### config.mk
export PLATFORM = asap7
export DESIGN_NAME = noc_port_arbiter_flat
export DESIGN_NICKNAME = d
export VERILOG_FILES = /design/src/rtl/noc_pkg.sv /design/src/rtl/noc_port_arbiter_if.sv /design/src/rtl/noc_port_arbiter_rr_arbiter.sv /design/src/rtl/noc_port_arbiter.sv /design/src/flat_wrapper.sv
export SDC_FILE = /design/constraint.sdc
export NUM_CORES = 1
export LEC_CHECK = 0
export ABC_CLOCK_PERIOD_IN_PS = 930
export BUFFER_PORTS_ARGS = -buffer_cell BUFx2_ASAP7_75t_R
export CAP_MARGIN = 10
export CORE_UTILIZATION = 49
export CORNER = WC
export CTS_CLUSTER_DIAMETER = 30
export CTS_CLUSTER_SIZE = 25
export DETAILED_ROUTE_END_ITERATION = 7
export GPL_ROUTABILITY_DRIVEN = 0
export PLACE_DENSITY = 0.91
export SKIP_CTS_REPAIR_TIMING = 1
export SKIP_LAST_GASP = 1
export SYNTH_ARGS = -nofsm -noshare
export SYNTH_HDL_FRONTEND = slang
export SYNTH_SLANG_ARGS = --single-unit
### constraint.sdc
# times in ps, capacitances in fF
create_clock -name clk -period 930 [get_ports clk]
set_input_delay 93 -clock clk [delete_from_list [all_inputs] [get_ports clk]]
set_output_delay 93 -clock clk [all_outputs]
set_load 5 [all_outputs]
### src/rtl/noc_pkg.sv
// Shared constants and types for the NoC output-port allocator.
package noc_pkg;
  localparam int NUM_PORTS  = 5;
  localparam int DATA_WIDTH = 32;
  localparam int IDX_WIDTH  = 3;

  localparam int PORT_N     = 4;
  localparam int PORT_E     = 3;
  localparam int PORT_S     = 2;
  localparam int PORT_W     = 1;
  localparam int PORT_LOCAL = 0;

  typedef enum logic {IDLE, LOCKED} arb_state_t;
endpackage

### src/rtl/noc_port_arbiter_if.sv
// Request side (five inputs) and link side of one router output port.
interface noc_port_arbiter_if #(
  parameter int NUM_PORTS  = 5,
  parameter int DATA_WIDTH = 32,
  parameter int IDX_WIDTH  = 3
);
  logic [NUM_PORTS-1:0][DATA_WIDTH-1:0] in_data;
  logic [NUM_PORTS-1:0]                 in_valid;
  logic [NUM_PORTS-1:0]                 in_last;
  logic [NUM_PORTS-1:0]                 in_ready;
  logic [DATA_WIDTH-1:0]                out_data;
  logic                                 out_valid;
  logic                                 out_last;
  logic                                 out_ready;
  logic [IDX_WIDTH-1:0]                 grant_idx;
  logic                                 busy;

  modport master (
    output in_data, in_valid, in_last, out_ready,
    input  in_ready, out_data, out_valid, out_last, grant_idx, busy
  );

  modport slave (
    input  in_data, in_valid, in_last, out_ready,
    output in_ready, out_data, out_valid, out_last, grant_idx, busy
  );
endinterface

### src/rtl/noc_port_arbiter_rr_arbiter.sv
// Combinational round-robin pick: first requester at or above ptr, wrapping.
module rr_arbiter #(
  parameter int NUM_PORTS = 5,
  parameter int IDX_WIDTH = 3
) (
  input  logic [NUM_PORTS-1:0] req,
  input  logic [IDX_WIDTH-1:0] ptr,
  output logic [NUM_PORTS-1:0] gnt,
  output logic [IDX_WIDTH-1:0] idx,
  output logic                 any_req
);
  always_comb begin
    int   pos;
    logic found;
    gnt     = '0;
    idx     = '0;
    any_req = |req;
    found   = 1'b0;
    pos     = 0;
    for (int off = 0; off < NUM_PORTS; off++) begin
      pos = (int'(ptr) + off) % NUM_PORTS;
      if (!found && req[pos]) begin
        found    = 1'b1;
        gnt[pos] = 1'b1;
        idx      = IDX_WIDTH'(pos);
      end
    end
  end
endmodule

### src/rtl/noc_port_arbiter.sv
// Wormhole output-port allocator: round-robin head arbitration, grant held to
// the tail, one-entry registered output stage with valid/ready.
module noc_port_arbiter
  import noc_pkg::*;
#(
  parameter int DATA_WIDTH = noc_pkg::DATA_WIDTH,
  parameter int NUM_PORTS  = noc_pkg::NUM_PORTS,
  parameter int IDX_WIDTH  = noc_pkg::IDX_WIDTH
) (
  input  logic clk,
  input  logic rst,
  noc_port_arbiter_if.slave bus
);
  arb_state_t state, state_nxt;

  logic [IDX_WIDTH-1:0]  rr_ptr, owner, sel, win_idx, ptr_inc, grant_q;
  logic [NUM_PORTS-1:0]  win_gnt, ready_vec;
  logic [DATA_WIDTH-1:0] data_q;
  logic                  any_req, can_accept, req_ok, accept, sel_last;
  logic                  valid_q, last_q;

  rr_arbiter #(.NUM_PORTS(NUM_PORTS), .IDX_WIDTH(IDX_WIDTH)) u_rr (
    .req     (bus.in_valid),
    .ptr     (rr_ptr),
    .gnt     (win_gnt),
    .idx     (win_idx),
    .any_req (any_req)
  );

  assign can_accept = !valid_q || bus.out_ready;

  always_ff @(posedge clk) begin
    if (rst) state <= IDLE;
    else     state <= state_nxt;
  end

  always_comb begin
    state_nxt = state;
    case (state)
      IDLE:    if (accept && !sel_last) state_nxt = LOCKED;
      LOCKED:  if (accept &&  sel_last) state_nxt = IDLE;
      default: state_nxt = IDLE;
    endcase
  end

  // While locked, only the owner is looked at; other valid inputs are ignored.
  always_comb begin
    sel       = owner;
    req_ok    = bus.in_valid[owner];
    ready_vec = NUM_PORTS'(1) << owner;
    if (state == IDLE) begin
      sel       = win_idx;
      req_ok    = any_req;
      ready_vec = win_gnt;
    end
    accept      = !rst && can_accept && req_ok;
    bus.in_ready = accept ? ready_vec : '0;
  end

  assign sel_last = bus.in_last[sel];
  assign ptr_inc  = (sel == IDX_WIDTH'(NUM_PORTS-1)) ? '0 : sel + 1'b1;

  always_ff @(posedge clk) begin
    if (rst) begin
      rr_ptr  <= '0;
      owner   <= '0;
      grant_q <= '0;
      data_q  <= '0;
      last_q  <= 1'b0;
      valid_q <= 1'b0;
    end else if (accept) begin
      owner   <= sel;
      grant_q <= sel;
      data_q  <= bus.in_data[sel];
      last_q  <= sel_last;
      valid_q <= 1'b1;
      if (sel_last) rr_ptr <= ptr_inc;
    end else if (bus.out_ready) begin
      valid_q <= 1'b0;
    end
  end

  assign bus.out_data  = data_q;
  assign bus.out_valid = valid_q;
  assign bus.out_last  = last_q;
  assign bus.grant_idx = grant_q;
  assign bus.busy      = (state == LOCKED);
endmodule
### src/flat_wrapper.sv
// flat-port wrapper written by rule: the top's interface ports become plain ports
module noc_port_arbiter_flat import noc_pkg::*;
#(
  parameter int DATA_WIDTH = noc_pkg::DATA_WIDTH,
  parameter int NUM_PORTS  = noc_pkg::NUM_PORTS,
  parameter int IDX_WIDTH  = noc_pkg::IDX_WIDTH
)
  (clk, rst, bus_in_data, bus_in_valid, bus_in_last, bus_out_ready, bus_in_ready, bus_out_data, bus_out_valid, bus_out_last, bus_grant_idx, bus_busy);
  noc_port_arbiter_if #(.NUM_PORTS(NUM_PORTS), .DATA_WIDTH(DATA_WIDTH), .IDX_WIDTH(IDX_WIDTH)) bus_i ();
  input  logic clk;
  input  logic rst;
  input wire logic [$bits(bus_i.in_data)-1:0] bus_in_data;
  input wire logic [$bits(bus_i.in_valid)-1:0] bus_in_valid;
  input wire logic [$bits(bus_i.in_last)-1:0] bus_in_last;
  input wire logic [$bits(bus_i.out_ready)-1:0] bus_out_ready;
  output wire logic [$bits(bus_i.in_ready)-1:0] bus_in_ready;
  output wire logic [$bits(bus_i.out_data)-1:0] bus_out_data;
  output wire logic [$bits(bus_i.out_valid)-1:0] bus_out_valid;
  output wire logic [$bits(bus_i.out_last)-1:0] bus_out_last;
  output wire logic [$bits(bus_i.grant_idx)-1:0] bus_grant_idx;
  output wire logic [$bits(bus_i.busy)-1:0] bus_busy;
  assign bus_i.in_data = bus_in_data;
  assign bus_i.in_valid = bus_in_valid;
  assign bus_i.in_last = bus_in_last;
  assign bus_i.out_ready = bus_out_ready;
  assign bus_in_ready = bus_i.in_ready;
  assign bus_out_data = bus_i.out_data;
  assign bus_out_valid = bus_i.out_valid;
  assign bus_out_last = bus_i.out_last;
  assign bus_grant_idx = bus_i.grant_idx;
  assign bus_busy = bus_i.busy;
  noc_port_arbiter #(.DATA_WIDTH(DATA_WIDTH), .NUM_PORTS(NUM_PORTS), .IDX_WIDTH(IDX_WIDTH)) u_core (.clk(clk), .rst(rst), .bus(bus_i));
endmodule
Word-level counts from Yosys, hierarchy flattened
Index checks and enable logic that the tools add are counted.
Cells by class
  reductions and logical operators: 24
  eq/ne operators: 1
  $lt $le $gt $ge: 12
  bitwise logic cells: 5
  shifts and indexed selects: 1
  add/sub/neg operators: 5
  $mul: 0
  div/mod/pow operators: 5
  mux-type cells: 55
Operator list (count)
  32-bit by 1-bit >= comparator with 1-bit output (second input constant): 5
  32-bit by 5-bit < comparator with 1-bit output (second input constant): 5
  32-bit by 4-bit remainder unit with 32-bit output (second input constant): 4
  32-bit binary-select mux with 3-bit select: 1
  5-bit two-way mux: 7
  4-bit by 4-bit remainder unit with 32-bit output (second input constant): 1
  32-bit two-way mux: 1
  1-bit two-way mux: 26
  1-bit binary-select mux with 3-bit select: 7
  3-bit two-way mux: 7
  5-bit bitwise OR: 4
  1-bit demux with 3-bit select: 5
  1-bit logical AND: 13
  3-bit by 2-bit adder with 4-bit output (second input constant): 2
  3-bit by 4-bit < comparator with 1-bit output (second input constant): 2
  1-bit logical NOT: 7
  5-bit OR reduction: 1
  1-bit by 3-bit << shifter with 5-bit output (first input constant): 1
  3-bit by 1-bit adder with 4-bit output (second input constant): 1
  3-bit by 3-bit adder with 4-bit output (second input constant): 1
  3-bit by 1-bit adder with 3-bit output (second input constant): 1
  3-bit == test (second input constant): 1
  1-bit one-hot mux with 2 select lines: 1
  2-bit AND reduction: 1
  3 further kinds: 3
Storage, ports and cells
  register bits: 41
  input port bits: 173
  memories kept: 0
  bits in read-only memories: 0
  word-level logic and storage cells: 114
  RAM bits: 0
  latch bits: 0

Depth between registers and ports, before layout
  word-level depth: 24
  depth in mapped cells: 15
  depth with buffers taken out: 11

Hierarchy
A second synthesis with hierarchy kept.
Second synthesis, totals
  cell total of the unflattened synthesis: 725
  area total of the unflattened synthesis: 80.117 sq um
By module, submodules not included
  noc_port_arbiter: times used 1, cells each 581, area an instance 64.968 sq um
  rr_arbiter: times used 1, cells each 144, area an instance 15.149 sq um

Worst setup path before layout
OpenSTA, ideal clock, no wires.
  path type: register -> register
  start point: reg u_core.rr_ptr[2]
  end point: reg u_core.last_q, in the netlist u_core.bus.out_last
  clock period less this slack: 719.4 ps
  arrival time: 711.4 ps
  cell stages (with the launch flop): 16
  required time: 922.1 ps
  library setup time: 7.9 ps
  slack: 210.6 ps
  cells stage by stage: DFFHQNx1 > BUFx12f > AND2x4 > AO211x2 > AO21x1 > AO32x1 > BUFx6f > AOI211x1 > AOI221x1 > AO32x1 > BUFx6f > AO211x2 > OA31x2 > AO221x1 > OA211x2 > BUFx6f
Between the ends
  cells in the longest elaborated chain, start to end: 20
Ends and longest elaborated chain
  from (decl): RTL line noc_port_arbiter.sv:16  | logic [IDX_WIDTH-1:0] rr_ptr, owner, sel, win_idx, ptr_inc, grant_q;
  from (signal assigned): RTL line noc_port_arbiter.sv:77  | if (sel_last) rr_ptr <= ptr_inc;
  parallel branches: the longest is 16 deep, another holds 32-bit by 4-bit remainder unit with 32-bit output
  3-bit two-way mux *: RTL line noc_port_arbiter_rr_arbiter.sv:22  | if (!found && req[pos]) begin
  3-bit two-way mux *: RTL line noc_port_arbiter.sv:51  | if (state == IDLE) begin
  1-bit binary-select mux with 3-bit select *: RTL line noc_port_arbiter.sv:60  | assign sel_last = bus.in_last[sel];
  1-bit two-way mux (not written as such) *: RTL line noc_port_arbiter.sv:60
  to (signal assigned): RTL line noc_port_arbiter.sv:75  | last_q <= sel_last;
  to (decl): RTL line noc_port_arbiter.sv:20  | logic valid_q, last_q;
Mark *: on every way between the ends. The select of a mux whose other input is x is not followed.
A chain may end at the register's enable or synchronous reset.

Final worst setup path
  start point: reg u_core.rr_ptr[1]
  end point: out bus_in_ready[3]
Between the ends
  cells in the longest elaborated chain, start to end: 19
Ends and longest elaborated chain
  parallel branches: the longest is 16 deep, another holds 32-bit by 4-bit remainder unit with 32-bit output
  5-bit two-way mux *: RTL line noc_port_arbiter_rr_arbiter.sv:22
  5-bit two-way mux *: RTL line noc_port_arbiter.sv:51
  5-bit two-way mux *: RTL line noc_port_arbiter.sv:57  | bus.in_ready = accept ? ready_vec : '0;
  to (decl): RTL line flat_wrapper.sv:16  | output wire logic [$bits(bus_i.in_ready)-1:0] bus_in_ready;
Marks and branches as above.

==> metrics.yaml <==
synthArstFlopShare: 0
dpl.hpwl_um: 1390
die_h_um: 13.0
ant_nets: 0
synth.distinct_cells: 38
cp_max_fo: 23
finalHoldViolations: 0
drtIter0Drc: 141
dpl_cell_area_um2: 73.8
wl_m3_um: 799
synth_area_um2: 59.4
setup_slack_ps: 39.7
num_rows: 40
rsz0062_at_grt: "no"
critPathKind: "flop to primary output"
synthFlopType: "DFFHQNx1"
cpMostUsedCell: "BUFx2"
grt_max_degree: 45
wl_per_cell_um: 2.14
combPwrFrac: 0.809
die_w_um: 13.0
clockBufferDepth: 2
ys_ff_latch: 41
hold_path.class: "input pin to flop"
syn2layout_area_growth_pct: 25.4
path_clk_slew_ps: 34
post-route-period-util: 0.957
setup_viol: 0
syn_inst: 536
max_freq_mhz: 1120
crit_arrival_ps: 797
critPathMaxStageDelay_ps: 135
io_pins: 216
cts_tree: "built"
skew_ps: 4.87
cp-start-kind: "flop"
clock_sinks: 41
syn_avg_cell_area_um2: 0.111
finalWirelength_um: 1700
insertion_delay_ps: 81
final_design_area_no_fill_um2: 74.5
critPathRequiredTime_ps: 837
grt_usage: 0.119
die_area_um2: 169
cts.htree.levels: 2
pwr-share-seq: 0.146
place_ws_ps: 91.2
tns_ps: 0
root_buffer: "BUFx4"
total_power_mw: 0.515
nFillCells: 598
final_nets: 889
port_buffers: 215
vias_per_cell: 7.39
diodes: 0
cp_slowest_cell: "DFFHQNx2"
cp_cell_sequence: "INVx2, AO211x2, AO21x1, AO32x1, AOI211x1, AO221x1, OA21x2, BUFx2, AND2x2, BUFx2"
grt_overflow: 0
vdd_drop_max_mv: 3.29
route.m4.wl_um: 296
relSlewSlack: 0.271
synth_nets: 709
end_kind: "primary output"
p_leak_nw: 917
critPathBufInv: 3
power_density_nw_per_um2: 6910
tightest_slew_ps: 233
timing.final.crit_period_ps: 890
crit_family: "compound AO/OA/AOI/OAI gates"
drt_pass1_iterations: 4
num_vias: 5886
drc: 0
wirelength_m2_um: 501
core_um2: 118
pwr-share-clk: 0.045
initial_core_util: 0.502
ys_seq_area_frac: 0.201
cts_buffers: 5
status: "complete, no violations"
p_int_mw: 0.290
p_switching_mw: 0.225
netSwitchingFraction: 0.436
drv_slew: 0
grt_pass1_wl_um: 2620
drive_above_1_share: 0.543
cap_violations: 0
ys_warn_count: 1
grt_pass1_vias: 5818
-- cell usage after synthesis (3+ instances only) --
master	instances	area [µm²]
XNOR2x2	3	0.481
OR3x1	8	0.700
AND4x1	4	0.408
BUFx2	36	2.62
AND3x1	50	4.37
AO221x1	7	1.02
AO222x2	32	5.60
OR4x1	3	0.306
BUFx3	11	0.962
AO32x1	11	1.28
OA21x2	13	1.33
OAI21x1	4	0.467
AND2x2	82	7.17
DFFHQNx1	41	12.0
BUFx6f	3	0.437
AOI211x1	4	0.700
INVx1	50	2.19
AO21x1	114	9.97
OA211x2	6	0.700
AOI21x1	6	0.700
OR2x2	5	0.437
NOR2x1	11	0.962
AO211x2	3	0.700
NAND2x1	11	0.962
-- path summary, 6_finish.rpt --
path	slack [ps]	endpoint	cells after the start	startpoint
setup / recovery	40	bus_in_ready[3]	10	u_core.rr_ptr[1]
hold / removal	33	u_core.bus.out_valid	2	rst
setup reg to reg	101	u_core.bus.out_data[3]	11	u_core.rr_ptr[1]
hold reg to reg	111	u_core.owner[2]	1	u_core.owner[2]
-- layer usage --
metal	vias to the layer above	track usage	part of all wire
M2	2987	0.222	0.29
M6	0	0	0
M1	2306	-	-
M7	-	0	0
M3	485	0.240	0.47
M5	0	0.0440	0.062
M4	108	0.0775	0.17
-- through the flow --
stage                     hold slack [ps]  utilization  std cells
after floorplan                      87.9            -        536
after global placement                108        0.623        789
after detailed placement              107        0.623        789
after CTS                            31.9        0.629        797
after global routing                 30.2        0.630        797
final                                33.2        0.630        797
-- flip-flops by register name, indices dropped and copies added (netlist names) --
name                  cells
u_core.bus.out_data      32
u_core.bus.busy           1
u_core.rr_ptr             3
u_core.bus.out_last       1
u_core.bus.out_valid      1
u_core.owner              3
-- area by class of cell --
type,instances,area [µm²],area share
multi-input cells,392,40.7,0.546
clock buffers,6,0.583,0.00782
inverters,51,2.27,0.0305
repair buffers,225,16.5,0.222
flip-flops and latches,41,12.0,0.161
clock inverters,2,0.175,0.00235
well taps,80,2.33,0.0313
-- cells in the final DEF (no fill, tap or decap), types with 5 or more instances in the layout --
| cell | count |
|---|---|
| AND2x2 | 82 |
| AND3x1 | 50 |
| AO21x1 | 114 |
| AO221x1 | 7 |
| AO222x2 | 32 |
| AO32x1 | 11 |
| AOI21x1 | 6 |
| BUFx2 | 222 |
| BUFx4 | 5 |
| DFFHQNx1 | 40 |
| INVx1 | 48 |
| NAND2x1 | 11 |
| NOR2x1 | 11 |
| OA211x2 | 6 |
| OA21x2 | 13 |
| OR2x2 | 5 |
| OR3x1 | 8 |
-- logic make-up (layout without fill, tap and decap cells) --
| group | after synthesis | after routing | share of synthesized area |
|---|---|---|---|
| xor+xnor | 4 | 4 | 0.0108 |
| compound gates | 208 | 208 | 0.403 |
| fa+ha+maj | 1 | 1 | 0.00221 |
| buf+inv | 103 | 284 | 0.114 |
| simple gates | 179 | 179 | 0.269 |
| flops | 41 | 41 | 0.201 |
-- power groups by stage --
stage	Sequential [mW]	Clock, mW	Combinational [mW]
2_1_floorplan	0.0745	0	0.383
4_1_cts	0.0752	0.0233	0.414
3_3_place_gp	0.0768	0	0.407
5_1_grt	0.0761	0.0245	0.433
3_5_place_dp	0.0771	0	0.413
6_report	0.0752	0.0231	0.417
Power figures use the tool's default switching activity.
